[src/rtl/copy_engine_pkg.sv]
`default_nettype none
`timescale 1ns/1ps
// +--------------------------------------------------------------------+
// | copy_engine_pkg: shared types and constants for the copy engine     |
// | rev 1.0                                                            |
// +--------------------------------------------------------------------+
package copy_engine_pkg;

  localparam int MEM_WORDS = 2048;

  localparam logic [1:0] SRC_OFS  = 2'd0;
  localparam logic [1:0] DST_OFS  = 2'd1;
  localparam logic [1:0] LEN_OFS  = 2'd2;
  localparam logic [1:0] CTRL_OFS = 2'd3;

  localparam int CTRL_START_BIT = 0;
  localparam int CTRL_IRQEN_BIT = 1;
  localparam int CTRL_CLEAR_BIT = 2;

  localparam int STAT_BUSY_BIT  = 0;
  localparam int STAT_DONE_BIT  = 1;
  localparam int STAT_IRQEN_BIT = 2;
  localparam int STAT_ERROR_BIT = 3;

  typedef enum logic [1:0] {
    ST_IDLE = 2'd0,
    ST_RD   = 2'd1,
    ST_LAT  = 2'd2,
    ST_WR   = 2'd3
  } state_e;

endpackage
`default_nettype wire

[src/rtl/copy_engine_csr.sv]
`default_nettype none
`timescale 1ns/1ps
// +--------------------------------------------------------------------+
// | copy_engine_csr: register file, start/clear handling, range check   |
// | rev 1.0                                                            |
// +--------------------------------------------------------------------+
module copy_engine_csr
  import copy_engine_pkg::*;
#(
  parameter int MEM_AW = 11,
  parameter int LEN_W  = 12
) (
  input  logic              clk,
  input  logic              reset,
  input  logic [1:0]        csr_address,
  input  logic              csr_chipselect,
  input  logic              csr_read,
  input  logic              csr_write,
  input  logic [31:0]       csr_writedata,
  output logic [31:0]       csr_readdata,
  input  logic              busy,
  input  logic              fin,
  output logic [MEM_AW-1:0] src,
  output logic [MEM_AW-1:0] dst,
  output logic [LEN_W-1:0]  len,
  output logic              start,
  output logic              irq
);

  localparam int SUM_W = LEN_W + 1;

  logic [MEM_AW-1:0] src_q, src_d, dst_q, dst_d;
  logic [LEN_W-1:0]  len_q, len_d;
  logic              done_q, done_d, error_q, error_d, irq_en_q, irq_en_d;
  logic [31:0]       readdata_q, readdata_d;
  logic              wr_en, rd_en, ctrl_wr, start_req, in_range;
  logic [SUM_W-1:0]  src_end, dst_end;
  logic [31:0]       status;
  logic              unused_wdata;

  assign wr_en     = csr_chipselect & csr_write;
  assign rd_en     = csr_chipselect & csr_read;
  assign ctrl_wr   = wr_en && (csr_address == CTRL_OFS);
  assign start_req = ctrl_wr && csr_writedata[CTRL_START_BIT] && !busy;

  // Extra bit keeps base+length from wrapping before the bound compare.
  assign src_end  = SUM_W'(src_q) + SUM_W'(len_q);
  assign dst_end  = SUM_W'(dst_q) + SUM_W'(len_q);
  assign in_range = (src_end <= SUM_W'(MEM_WORDS)) && (dst_end <= SUM_W'(MEM_WORDS));

  assign start        = start_req && in_range && (len_q != '0);
  assign src          = src_q;
  assign dst          = dst_q;
  assign len          = len_q;
  assign irq          = done_q & irq_en_q;
  assign csr_readdata = readdata_q;
  assign unused_wdata = ^csr_writedata[31:LEN_W];

  always_comb begin
    status                 = '0;
    status[STAT_BUSY_BIT]  = busy;
    status[STAT_DONE_BIT]  = done_q;
    status[STAT_IRQEN_BIT] = irq_en_q;
    status[STAT_ERROR_BIT] = error_q;
  end

  always_comb begin
    src_d      = src_q;
    dst_d      = dst_q;
    len_d      = len_q;
    done_d     = done_q;
    error_d    = error_q;
    irq_en_d   = irq_en_q;
    readdata_d = readdata_q;

    if (wr_en && !busy) begin
      case (csr_address)
        SRC_OFS: src_d = csr_writedata[MEM_AW-1:0];
        DST_OFS: dst_d = csr_writedata[MEM_AW-1:0];
        LEN_OFS: len_d = csr_writedata[LEN_W-1:0];
        default: ;
      endcase
    end

    if (fin) done_d = 1'b1;

    // Placed after completion so a same-cycle clear leaves done at 0.
    if (ctrl_wr) begin
      irq_en_d = csr_writedata[CTRL_IRQEN_BIT];
      if (csr_writedata[CTRL_CLEAR_BIT]) begin
        done_d  = 1'b0;
        error_d = 1'b0;
      end
      if (start_req) begin
        if (!in_range) begin
          done_d  = 1'b1;
          error_d = 1'b1;
        end else begin
          done_d  = (len_q == '0);
          error_d = 1'b0;
        end
      end
    end

    if (rd_en) begin
      case (csr_address)
        SRC_OFS: readdata_d = 32'(src_q);
        DST_OFS: readdata_d = 32'(dst_q);
        LEN_OFS: readdata_d = 32'(len_q);
        default: readdata_d = status;
      endcase
    end
  end

  always_ff @(posedge clk) begin
    if (reset) begin
      src_q      <= '0;
      dst_q      <= '0;
      len_q      <= '0;
      done_q     <= 1'b0;
      error_q    <= 1'b0;
      irq_en_q   <= 1'b0;
      readdata_q <= '0;
    end else begin
      src_q      <= src_d;
      dst_q      <= dst_d;
      len_q      <= len_d;
      done_q     <= done_d;
      error_q    <= error_d;
      irq_en_q   <= irq_en_d;
      readdata_q <= readdata_d;
    end
  end

endmodule
`default_nettype wire

[src/rtl/onchip_memory_copy_engine.sv]
`default_nettype none
`timescale 1ns/1ps
// +--------------------------------------------------------------------+
// | onchip_memory_copy_engine: CSR-programmed ascending word copier     |
// | rev 1.0                                                            |
// +--------------------------------------------------------------------+
module onchip_memory_copy_engine
  import copy_engine_pkg::*;
#(
  parameter int MEM_AW = 11,
  parameter int LEN_W  = 12
) (
  input  logic              clk,
  input  logic              reset,
  input  logic [1:0]        csr_address,
  input  logic              csr_chipselect,
  input  logic              csr_read,
  input  logic              csr_write,
  input  logic [31:0]       csr_writedata,
  output logic [31:0]       csr_readdata,
  output logic              irq,
  output logic [MEM_AW-1:0] mem_address,
  output logic [3:0]        mem_byteenable,
  output logic              mem_chipselect,
  output logic              mem_write,
  output logic [31:0]       mem_writedata,
  output logic              mem_clken,
  input  logic [31:0]       mem_readdata
);

  state_e            state_q, state_d;
  logic [MEM_AW-1:0] rd_ptr_q, rd_ptr_d, wr_ptr_q, wr_ptr_d;
  logic [LEN_W-1:0]  remaining_q, remaining_d;
  logic [31:0]       data_q, data_d;
  logic [MEM_AW-1:0] src, dst;
  logic [LEN_W-1:0]  len;
  logic              start, fin, busy;

  assign busy           = (state_q != ST_IDLE);
  assign mem_byteenable = 4'hF;
  assign mem_clken      = 1'b1;
  assign mem_writedata  = data_q;

  copy_engine_csr #(
    .MEM_AW(MEM_AW),
    .LEN_W (LEN_W)
  ) u_csr (
    .clk           (clk),
    .reset         (reset),
    .csr_address   (csr_address),
    .csr_chipselect(csr_chipselect),
    .csr_read      (csr_read),
    .csr_write     (csr_write),
    .csr_writedata (csr_writedata),
    .csr_readdata  (csr_readdata),
    .busy          (busy),
    .fin           (fin),
    .src           (src),
    .dst           (dst),
    .len           (len),
    .start         (start),
    .irq           (irq)
  );

  always_comb begin
    state_d        = state_q;
    rd_ptr_d       = rd_ptr_q;
    wr_ptr_d       = wr_ptr_q;
    remaining_d    = remaining_q;
    data_d         = data_q;
    fin            = 1'b0;
    mem_chipselect = 1'b0;
    mem_write      = 1'b0;
    mem_address    = rd_ptr_q;

    case (state_q)
      ST_IDLE: begin
        if (start) begin
          rd_ptr_d    = src;
          wr_ptr_d    = dst;
          remaining_d = len;
          state_d     = ST_RD;
        end
      end
      ST_RD: begin
        mem_chipselect = 1'b1;
        state_d        = ST_LAT;
      end
      ST_LAT: begin
        data_d  = mem_readdata;
        state_d = ST_WR;
      end
      ST_WR: begin
        mem_chipselect = 1'b1;
        mem_write      = 1'b1;
        mem_address    = wr_ptr_q;
        rd_ptr_d       = rd_ptr_q + MEM_AW'(1);
        wr_ptr_d       = wr_ptr_q + MEM_AW'(1);
        remaining_d    = remaining_q - LEN_W'(1);
        if (remaining_q == LEN_W'(1)) begin
          fin     = 1'b1;
          state_d = ST_IDLE;
        end else begin
          state_d = ST_RD;
        end
      end
      default: state_d = ST_IDLE;
    endcase
  end

  always_ff @(posedge clk) begin
    if (reset) begin
      state_q     <= ST_IDLE;
      rd_ptr_q    <= '0;
      wr_ptr_q    <= '0;
      remaining_q <= '0;
      data_q      <= '0;
    end else begin
      state_q     <= state_d;
      rd_ptr_q    <= rd_ptr_d;
      wr_ptr_q    <= wr_ptr_d;
      remaining_q <= remaining_d;
      data_q      <= data_d;
    end
  end

endmodule
`default_nettype wire
[config.mk]
export PLATFORM = asap7
export DESIGN_NAME = onchip_memory_copy_engine
export DESIGN_NICKNAME = d
export VERILOG_FILES = /design/src/rtl/copy_engine_pkg.sv /design/src/rtl/copy_engine_csr.sv /design/src/rtl/onchip_memory_copy_engine.sv
export SDC_FILE = /design/constraint.sdc
export NUM_CORES = 1
export LEC_CHECK = 0
export ABC_AREA = 1
export ABC_CLOCK_PERIOD_IN_PS = 450
export BUFFER_PORTS_ARGS = -buffer_cell BUFx2_ASAP7_75t_R
export CAP_MARGIN = 0
export CORE_ASPECT_RATIO = 1.1
export CORE_UTILIZATION = 42
export CORNER = TC
export DETAILED_ROUTE_END_ITERATION = 6
export GPL_TIMING_DRIVEN = 0
export PLACE_DENSITY_LB_ADDON = 0.12
export SKIP_LAST_GASP = 1
export SYNTH_ARGS = -nofsm -noshare
export SYNTH_HDL_FRONTEND = slang
export SYNTH_SLANG_ARGS = --single-unit
[constraint.sdc]
# times in ps, capacitances in fF
create_clock -name clk -period 450 [get_ports clk]
set_clock_uncertainty 10 [all_clocks]
set_input_delay 0 -clock clk [delete_from_list [all_inputs] [get_ports clk]]
set_output_delay 0 -clock clk [all_outputs]
set_load 2 [all_outputs]
# Word level (Yosys, flattened, before mapping)
# Index checks and enable logic that the tools add are counted.
[word_totals]
register_bits = 137
[op_classes]
add_sub_neg = 5
magnitude_cmp = 2
eq_ne = 8
n_mux = 23
n_bitwise = 3
n_reduce_logical = 21
[op_table]
columns = ["op", "count"]
rows = [
  ["$pmux W11 S2", 2],
  ["$pmux W12 S3", 1],
  ["$mux W11", 3],
  ["$add A11 B12 Y13", 2],
  ["$le A13 B12 Y1 const B", 2],
  ["$pmux W12 S2", 1],
  ["$add A11 B1 Y11 const B", 2],
  ["$mux W1", 13],
  ["$eq A12 B1 Y1 const B", 1],
  ["$logic_not A12 Y1", 1],
  ["$mux W12", 1],
  ["$reduce_bool A12 Y1", 1],
  ["$sub A12 B1 Y12 const B", 1],
  ["$reduce_and A2 Y1", 5],
  ["$eq A2 B2 Y1 const B", 4],
  ["$pmux W2 S4", 1],
  ["$logic_and A1 B1 Y1", 7],
  ["$reduce_bool A2 Y1", 3],
  ["$eq A2 B1 Y1 const B", 2],
  ["$logic_not A2 Y1", 2],
  ["$and A1 B1 Y1", 3],
  ["$mux W2", 1],
  ["$ne A2 B2 Y1 const B", 1],
  ["$reduce_or A2 Y1", 1],
  ["$logic_not A1 Y1", 1],
]

# Logic depth before layout (Yosys ltp)
# Gate-level depths: netlist of the first run.
[logic_depth]
depth_word = 8
depth_mapped = 15
ltp_nobuf = 13

# By module
# Synthesis of the first run repeated with hierarchy kept, for this count alone.
[hier_totals]
cells_unflattened = 974
area_unflattened_um2 = 113.185
[modules_own_cells]
columns = ["mod", "n_inst", "cells_per_inst", "area_per_inst_um2", "seq_area_each_um2"]
rows = [
  ["copy_engine_csr", 1, 501, 56.614, 14.288],
  ["onchip_memory_copy_engine", 1, 473, 56.570, 19.829],
]

# Least setup slack after synthesis of the first run
# Ideal clock, no wire load.
[synth_timing]
kind = "reg2reg"
startpoint = "register u_csr.src_q[3], in the netlist u_csr.src[3]"
endpoint = "register wr_ptr_q[3]"
setup_ps = 21.5
arrival_time_ps = 366.8
path_slack_ps = 51.7
stages_incl_launch_ff = 14
n_path_buf = 1
path_cell_list = "DFFHQNx1 > NOR2x1 > AOI21x1 > INVx1 > AOI21x1 > OAI21x1 > XOR2x2 > NOR2x2 > NAND3x1 > OAI21x1 > NAND3x2 > BUFx12f > NAND3x1 > AOI21x1"
[synth_via]
elab_chain_len = 7
[synth_lines]
columns = ["element", "line_no", "source"]
rows = [
  ["start: declaration", "copy_engine_csr.sv:32", "logic [MEM_AW-1:0] src_q, src_d, dst_q, dst_d;"],
  ["start signal: assignment", "copy_engine_csr.sv:125", "src_q <= src_d;"],
  ["$add A11 B12 Y13", "copy_engine_csr.sv:47", "assign src_end = SUM_W'(src_q) + SUM_W'(len_q);"],
  ["$le A13 B12 Y1", "copy_engine_csr.sv:49", "assign in_range = (src_end <= SUM_W'(MEM_WORDS)) && (dst_end <= SUM_W'(MEM_WORDS));"],
  ["$logic_and A1 B1 Y1", "copy_engine_csr.sv:49", ""],
  ["$logic_and A1 B1 Y1 (2 in series)", "copy_engine_csr.sv:51", "assign start = start_req && in_range && (len_q != '0);"],
  ["$ne A2 B2 Y1 (no line)", "--", ""],
  ["$reduce_and A2 Y1 (no line)", "--", ""],
  ["end signal: assignment", "onchip_memory_copy_engine.sv:121", "wr_ptr_q <= wr_ptr_d;"],
  ["end: declaration", "onchip_memory_copy_engine.sv:32", "logic [MEM_AW-1:0] rd_ptr_q, rd_ptr_d, wr_ptr_q, wr_ptr_d;"],
]
# No other way between the ends.
# A chain may end at the register's enable or synchronous reset.

# Final worst setup path of the first run
[layout_timing]
startpoint = "register u_csr.src_q[9], in the netlist u_csr.src[9]"
endpoint = "register remaining_q[9]"
[layout_via]
elab_chain_len = 7
[layout_lines]
columns = ["element", "line_no", "source"]
rows = [
  ["$add A11 B12 Y13", "copy_engine_csr.sv:47", ""],
  ["$le A13 B12 Y1", "copy_engine_csr.sv:49", ""],
  ["$logic_and A1 B1 Y1", "copy_engine_csr.sv:49", ""],
  ["$logic_and A1 B1 Y1 (2 in series)", "copy_engine_csr.sv:51", ""],
  ["$ne A2 B2 Y1 (no line)", "--", ""],
  ["$reduce_and A2 Y1 (no line)", "--", ""],
  ["end signal: assignment", "onchip_memory_copy_engine.sv:122", "remaining_q <= remaining_d;"],
  ["end: declaration", "onchip_memory_copy_engine.sv:33", "logic [LEN_W-1:0] remaining_q, remaining_d;"],
]
# No other way between the ends.

==> results of run 1 <==
## cells in the mapped netlist (all sizes together)
cell	number	area share [%]
XOR2	40	5.1
AO32	4	0.37
AND2	26	1.9
OAI21	62	5.8
BUF	92	6.7
OA21	21	1.7
AND5	3	0.28
TIEHI	1	0.035
NOR2	93	6.7
AO21	62	4.3
AO22	4	0.42
NAND3	39	5.5
AND3	21	1.5
OA211	73	6.8
AOI21	75	7.0
TIELO	1	0.035
INV	163	5.7
AO221	6	0.70
MAJ	2	0.21
AND4	5	0.41
DFFHQN	117	27
XNOR2	17	2.2
OR2	2	0.14
NAND2	120	8.5
AOI22	3	0.35
OA22	1	0.12
AOI211	2	0.28
NOR3	2	0.26
## worst max-delay path: stages, from the launching register on
cell,delay [ps]
DFFHQNx2,78
XOR2x2,54
NAND2x2,17
OAI21x1,21
INVx1,15
OAI21x1,14
OAI21x1,13
NAND2x1,19
NOR2x1,15
NAND2x1,13
OAI21x1,25
NAND3x2,52
BUFx12f,35
NAND3x1,13
AOI21x1,13
## path summary, 6_finish.rpt
path | start | end | cells past startpoint
worst max register to register | u_csr.src[9]$_SDFFE_PP0P_ | remaining_q[9]$_SDFFE_PP0P_ | 14
worst max-delay path | u_csr.src[9]$_SDFFE_PP0P_ | remaining_q[9]$_SDFFE_PP0P_ | 14
worst min-delay path | csr_writedata[11] | u_csr.len[11]$_SDFFE_PP0P_ | 7
worst min register to register | u_csr.csr_readdata[0]$_SDFFE_PP0P_ | u_csr.csr_readdata[0]$_SDFFE_PP0P_ | 2
## logic make-up (layout without fill, tap and decap cells)
family | after synthesis | in the layout
compound gates | 313 | 313
other cells | 2 | 25
flops | 117 | 117
simple gates | 311 | 311
fa+ha+maj | 2 | 2
xor+xnor | 57 | 57
buf+inv | 255 | 589
## layout make-up
class                           instances  area share (%)
Buffer                                 92            5.30
Clock buffer                           25            3.60
Clock inverter                          6           0.330
Inverter                              163            4.50
Multi-Input combinational cell        683            47.7
Sequential cell                       117            21.5
Tap cell                              132            2.42
Tie cell                               25           0.688
Timing Repair Buffer                  303            14.0
## sequential cells by signal, summed over array words and instances, names as in the netlist, 2 cells and up
| name | count |
|---|---|
| mem_writedata | 32 |
| rd_ptr_q | 11 |
| remaining_q | 12 |
| state_q | 2 |
| u_csr.csr_readdata | 12 |
| u_csr.dst | 11 |
| u_csr.len | 12 |
| u_csr.src | 11 |
| wr_ptr_q | 11 |
## stage by stage
stage,cells,power (mW),area [µm²],hold slack (ps)
floorplan,1080,0.525,126,9.40
global placement,1317,0.568,138,24.5
detailed placement,1317,0.568,138,24.9
CTS,1535,1.01,158,0.0201
global route,1546,1.04,159,0.856
finish,1546,1.01,159,2.84
## routing by layer
metal | GRT usage [%] | vias to the layer above | share of wire [%]
M7 | 0 | - | 0
M6 | 0 | 0 | 0
M5 | 2.26 | 0 | 2.6
M4 | 2.96 | 120 | 7.6
M3 | 22.2 | 532 | 50
M2 | 24.5 | 5521 | 39
M1 | - | 4083 | -
## what timing repair did
item	CTS	global route
hold buffers	187	2
hold endpoints to repair	117	3
setup endpoints to repair	0	31
setup buffers	0	9
gates resized for setup	0	2
## where the power goes
part,internal (mW),total [mW],switching [mW]
combinational,0.119,0.238,0.118
sequential,0.343,0.359,0.0160
clock,0.275,0.417,0.142
total,0.737,1.01,0.276
==> metrics.cfg, run 1 <==
[floorplanning]
ios = 154
die_width_um = 18.5
die_h_um = 20.1
core_area_um2 = 293
start_util_pct = 42.9
rows = 66
die_area_um2 = 372

[sta]
slew_headroom_pct = 69.8
min_period_over_period_pct = 97.0
tns_ps = 0
slew_viol_final = 0
rsz0062_at_grt = true
tightest_slew_ps = 96.5
setup_viol = 0
hold_violations = 0
max_freq_mhz = 2290
period_minus_slack_ps = 436
timing.final.ws_setup_ps = 13.6

[clock_network]
cts_max_path_buffers = 2
h-tree-depth = 4
clock_latency_ps = 87
ctsRootBufferMaster = BUFx4
clock_sinks = 117
cts.clk_slew.worst_paths_ps = 15
tritoncts.num_buffers = 17
cts_tree = built

[route]
wl_m4_um = 253
drc = 0
drt-pass1-iter-count = 4
postRouteAntennaNets = 0
wirelength_mm = 3.31
vias_per_cell = 6.63
drtIter0Drc = 164
dr_wl_m3_mm = 1.66
routedWlPerCell_um = 2.14
vias = 10300
m2_length_mm = 1.30

[grt]
overflow = 0
grt_pass1_wl_mm = 4.99
grt_pass1_vias = 9350
grt_max_degree = 17
grt_usage_pct = 10.7

[logic_synthesis]
ys_seq_elements = 117
synthCells = 1057
netlist_area_um2 = 125
synthAdderAreaFrac_pct = 0.209
yosys_warnings = 1
synthXorXnorAreaFrac_pct = 7.29
synth_seq_area_share_pct = 27.2
ys_types = 39
synth.avg_cell_area_um2 = 0.119
synth-simple-area-share_pct = 25.0
synth_compound_area_share_pct = 27.8
synth_comb_area_leader = compound AO/OA/AOI/OAI gates

[final_layout]
drive_above_1_share_pct = 44.0
layout_commonest_cell = BUFx2
multiInputGateArea_um2 = 75.8
antennaDiodeCount = 0
mostFrequentLayoutCells = BUFx2 (365), INVx1 (162), NAND2x1 (118)
ff_latch_area_um2 = 34.1
fin_util_pct = 54.3
final_net_count = 1473
syn_to_final_growth_pct = 26.7
fillers = 1608

[setup_path]
cp-start-kind = register
cp.arrival_ps = 495
reg2reg_slack_ps = 14
path_class = register to register
crit_path_end_kind = register
path_max_fanout = 10
critPathRequiredTime_ps = 509

[pwr]
leakagePower_nw = 164
p_per_area_mw_per_mm2 = 6380
vdd_ir_drop_max_mv = 3.51

[job]
max_cap_violations = 0

[placement]
gp_congestion = 0.568
dp_hpwl_mm = 2.43
io_buffers = 105
post-place-ws_ps = 5.92

[min_path]
hold_class = primary input to register

[run_status]
status = complete, no violations

Power figures use the tool's default switching activity.
==> run 2: changes to the inputs <==
Settings changed: CELL_PAD_IN_SITES_DETAIL_PLACEMENT from default to 1, CELL_PAD_IN_SITES_GLOBAL_PLACEMENT from default to 1, CORE_UTILIZATION 42 to 45.
==> metrics.cfg, run 2 (same netlist as run 1, synthesis figures left out) <==
[route]
wirelength_mm = 3.75
drtIter0Drc = 188
vias_per_cell = 6.81
drt-pass1-iter-count = 4
vias = 10500
routedWlPerCell_um = 2.44
drc = 0
postRouteAntennaNets = 0

[setup_path]
path_class = register to register
r2r_start = u_csr.len[2]$_SDFFE_PP0P_
reg2regPathDepth = 15
cp-start-kind = register
crit_path_end_kind = register
r2r_end = remaining_q[9]$_SDFFE_PP0P_
reg2reg_slack_ps = 17
cp.arrival_ps = 491
cp_cell_sequence = BUFx4f, NOR2x1, NOR2x1, AOI21x1, NAND3x2, NAND3x2, NAND2x1, NOR2x1, NAND2x1, OAI21x1, NAND3x2, BUFx6f, BUFx12f, NAND3x1, AOI21x1
critPathSlowestCell = DFFHQNx1
path_max_fanout = 10
critPathRequiredTime_ps = 507
cpPeakStageDelay_ps = 59

[sta]
tightest_slew_ps = 91.3
slew_viol_final = 0
tns_ps = 0
setup_viol = 0
max_freq_mhz = 2310
timing.final.ws_setup_ps = 16.9
min_period_over_period_pct = 96.2
slew_headroom_pct = 71.5
period_minus_slack_ps = 433
hold_violations = 0

[final_layout]
drive_above_1_share_pct = 43.8
largest_reg_flops = 32
fillers = 2175
antennaDiodeCount = 0
layout_commonest_cell = BUFx2
mostFrequentLayoutCells = BUFx2 (360), INVx1 (162), NAND2x1 (118)
final_net_count = 1468
syn_to_final_growth_pct = 26.7
fin_util_pct = 57.9

[pwr]
internal-power_mw = 0.769
swShare_pct = 27.1
combPwrFrac_pct = 23.1
leakagePower_nw = 164
p_per_area_mw_per_mm2 = 6630
power.total_mw = 1.05
p_clk_share_pct = 42.7
seqPwrFrac_pct = 34.2
p_switching_mw = 0.285
vdd_ir_drop_max_mv = 2.74

[grt]
grt_pass1_wl_mm = 5.67
overflow = 0
grt_pass1_vias = 10300
grt_usage_pct = 13.0
grt_max_degree = 17

[min_path]
worst_hold_path.num_cells = 6
hold_class = primary input to register
holdPathEnd = u_csr.src[4]$_SDFFE_PP0P_
min_from = csr_writedata[4]

[clock_network]
clock_sinks = 117
tritoncts.num_buffers = 17
cts_tree = built
cts.clk_slew.worst_paths_ps = 15
ctsRootBufferMaster = BUFx4
cts_max_path_buffers = 2
h-tree-depth = 4
clock_latency_ps = 85

[job]
max_cap_violations = 0

[placement]
dp_hpwl_mm = 2.55
post-place-ws_ps = 3.69
gp_congestion = 0.580
io_buffers = 105

[floorplanning]
die_area_um2 = 350
core_area_um2 = 274
rows = 64
die_h_um = 19.5
ios = 154
start_util_pct = 45.7
die_width_um = 17.9

[run_status]
status = complete, no violations

-- run 2: stage by stage --
stage          instances  area, µm²  hold slack (ps)
2_1_floorplan       1080        126             9.40
3_3_place_gp        1313        138             23.3
5_1_grt             1538        159            0.858
4_1_cts             1527        158            0.540
3_5_place_dp        1313        138             23.9
6_report            1538        159             4.14
-- run 2: power by group through the flow --
stage	Sequential (mW)	Combinational [mW]	Clock (mW)
after floorplan	0.366	0.158	0
final	0.360	0.243	0.451
after CTS	0.359	0.234	0.451
after detailed placement	0.368	0.200	0
after global routing	0.361	0.253	0.462
after global placement	0.368	0.199	0
-- run 2: worst max path at each step --
stage	from	slack, ps	depth (start not counted)	to
floorplan	u_csr.src[3]$_SDFFE_PP0P_	52	13	wr_ptr_q[3]$_SDFFE_PP0P_
global placement	u_csr.src[3]$_SDFFE_PP0P_	4	13	wr_ptr_q[0]$_SDFFE_PP0P_
detailed placement	u_csr.len[2]$_SDFFE_PP0P_	4	13	wr_ptr_q[2]$_SDFFE_PP0P_
CTS	u_csr.len[2]$_SDFFE_PP0P_	3	13	wr_ptr_q[2]$_SDFFE_PP0P_
global route	u_csr.len[2]$_SDFFE_PP0P_	-2	15	wr_ptr_q[3]$_SDFFE_PP0P_
finish	u_csr.len[2]$_SDFFE_PP0P_	17	15	remaining_q[9]$_SDFFE_PP0P_
-- run 2: worst max-delay path: cells and delay by family (launching register included) --
family / cells / cell delay, ps
AOI/OAI and AO/OA: 3 / 67
DFF: 1 / 59
and+or+nand+nor: 9 / 183
buffers and inverters: 3 / 82
-- run 2: layer usage --
layer | up-vias | global-route usage, % | wire [µm]
M1 | 4074 | - | -
M2 | 5784 | 27.1 | 1380
M3 | 507 | 27.8 | 1940
M4 | 109 | 4.21 | 300
M5 | 0 | 3.78 | 126
M6 | 0 | 0 | 0
M7 | - | 0 | 0
-- run 2: area by class of cell --
type / count / area, µm² / area share [%]
clock inverter: 4 / 0.365 / 0.229
sequential: 117 / 34.1 / 21.5
buffer: 92 / 8.43 / 5.30
clock buffer: 28 / 6.43 / 4.05
tap: 128 / 3.73 / 2.35
tie: 25 / 1.09 / 0.688
inverter: 163 / 7.14 / 4.49
multi-input combinational: 683 / 75.7 / 47.6
timing repair buffer: 298 / 21.9 / 13.8
-- run 2: repair_timing --
item                                    in CTS  in global routing
endpoints found under the setup margin       0                 30
hold buffers                               182                  1
gates resized for setup                      0                  1
setup buffers                                0                 10
hold endpoints to repair                   117                  1
==> run 3: changes to the inputs <==
==> constraint.sdc (replaced) <==
# times in ps, capacitances in fF
create_clock -name clk -period 450 [get_ports clk]
set_clock_uncertainty 10 [all_clocks]
set_input_delay 135 -clock clk [delete_from_list [all_inputs] [get_ports clk]]
set_output_delay 135 -clock clk [all_outputs]
set_load 2 [all_outputs]
==> metrics.cfg, run 3 (same netlist as run 1, synthesis figures left out) <==
[clock_network]
clock_latency_ps = 84
clock_sinks = 117
h-tree-depth = 4
cts_hold_buf = 0
cts_tree = built
cts.clk_slew.worst_paths_ps = 15
tritoncts.num_buffers = 17
cts_max_path_buffers = 2
ctsRootBufferMaster = BUFx4

[sta]
setup_viol = 0
timing.final.ws_setup_ps = 13.8
slew_viol_final = 0
hold_slack_ps = 49.0
tightest_slew_ps = 94.5
max_freq_mhz = 2290
slew_headroom_pct = 70.5
hold_violations = 0
min_period_over_period_pct = 96.9
period_minus_slack_ps = 436

[floorplanning]
rows = 64
die_area_um2 = 350
start_util_pct = 45.7
ios = 154
core_area_um2 = 274
die_width_um = 17.9
die_h_um = 19.5

[final_layout]
syn_to_final_growth_pct = 17.0
drive_above_1_share_pct = 36.0
layout_commonest_cell = BUFx2
final_net_count = 1296
antennaDiodeCount = 0
stdcell_count = 1366
largest_reg_flops = 32
mostFrequentLayoutCells = BUFx2 (171), INVx1 (162), NAND2x1 (118)
fin_area_um2 = 147
fillers = 2053

[route]
wirelength_mm = 3.18
drtIter0Drc = 140
drt-pass1-iter-count = 5
vias = 9334
drc = 0
postRouteAntennaNets = 0
vias_per_cell = 6.83
routedWlPerCell_um = 2.33

[placement]
dp.cells = 1313
dpl-instance-area_um2 = 138
io_buffers = 105
dp_hpwl_mm = 2.55
gp_congestion = 0.580
post-place-ws_ps = -3.26

[min_path]
hold_class = register to register

[setup_path]
path_class = register to primary output
cp.arrival_ps = 291
crit_path_end_kind = primary output
path_max_fanout = 19
cp-start-kind = register
critPathRequiredTime_ps = 305

[grt]
grt_pass1_wl_mm = 4.87
grt_max_degree = 20
overflow = 0
grt_usage_pct = 11.1
grt_pass1_vias = 9039

[pwr]
leakagePower_nw = 153
p_per_area_mw_per_mm2 = 6880
vdd_ir_drop_max_mv = 2.37

[job]
max_cap_violations = 0

[run_status]
status = complete, no violations

run 3: cell types whose count changed in the layout (fill, tap and decap cells not counted):
cell | before | now
BUFx6f | 10 | 13
BUFx3 | 10 | 25
NOR2x1 | 89 | 88
BUFx4f | 8 | 7
NOR2x2 | 4 | 5
BUFx2 | 360 | 171
run 3: worst paths after layout:
check	end	slack, ps	cells past startpoint	startpoint
worst max-delay path	mem_address[3]	14	5	state_q[1]$_SDFFE_PP0P_
worst min-delay path	u_csr.irq_en_q$_SDFFE_PP0P_	49	1	u_csr.irq_en_q$_SDFFE_PP0P_
worst max register to register	wr_ptr_q[0]$_SDFFE_PP0P_	17	13	u_csr.len[2]$_SDFFE_PP0P_
worst min register to register	u_csr.irq_en_q$_SDFFE_PP0P_	49	1	u_csr.irq_en_q$_SDFFE_PP0P_
run 3: worst max-delay path, cell delays in order, from the launching register on:
cell,delay (ps)
DFFHQNx1,64
NOR2x2,26
BUFx3,25
BUFx3,32
AO21x1,31
BUFx2,23
run 3: per-stage QoR:
stage / setup TNS, ps / power, mW / utilization [%]
after global placement: -16.6 / 0.567 / 50.2
after detailed placement: -20.8 / 0.569 / 50.2
after global routing: -10.0 / 1.04 / 53.5
after CTS: -2.99 / 1.01 / 53.0
after floorplan: 0 / 0.525 / -
final: 0 / 1.01 / 53.5
run 3: where the power goes:
group / internal [mW] / leakage (nW) / total, mW / switching [mW]
Sequential: 0.343 / 25.9 / 0.359 / 0.0156
Combinational: 0.0953 / 117 / 0.203 / 0.108
Clock: 0.306 / 10.2 / 0.449 / 0.142
Total: 0.745 / 153 / 1.01 / 0.266
run 3: final cells by class:
type / instances / area [µm²] / share of cell area, %
multi-input combinational: 683 / 75.7 / 51.6
clock inverter: 4 / 0.365 / 0.248
inverter: 163 / 7.14 / 4.86
timing repair buffer: 128 / 9.72 / 6.62
tie: 25 / 1.09 / 0.745
tap: 128 / 3.73 / 2.54
sequential: 117 / 34.1 / 23.2
buffer: 90 / 8.49 / 5.78
clock buffer: 28 / 6.43 / 4.38
run 3: routing by layer:
| metal | global-route usage, % | vias up | wire length, µm |
|---|---|---|---|
| M2 | 24.2 | 5122 | 1240 |
| M1 | - | 3730 | - |
| M6 | 0 | 0 | 0 |
| M4 | 4.13 | 91 | 258 |
| M7 | 0 | - | 0 |
| M5 | 2.44 | 0 | 73 |
| M3 | 23.0 | 391 | 1610 |
run 3: repair_timing:
action,CTS,global route
endpoints found under the setup margin,12,39
gates resized for setup,11,1
pin swaps,1,5
setup buffers,6,17
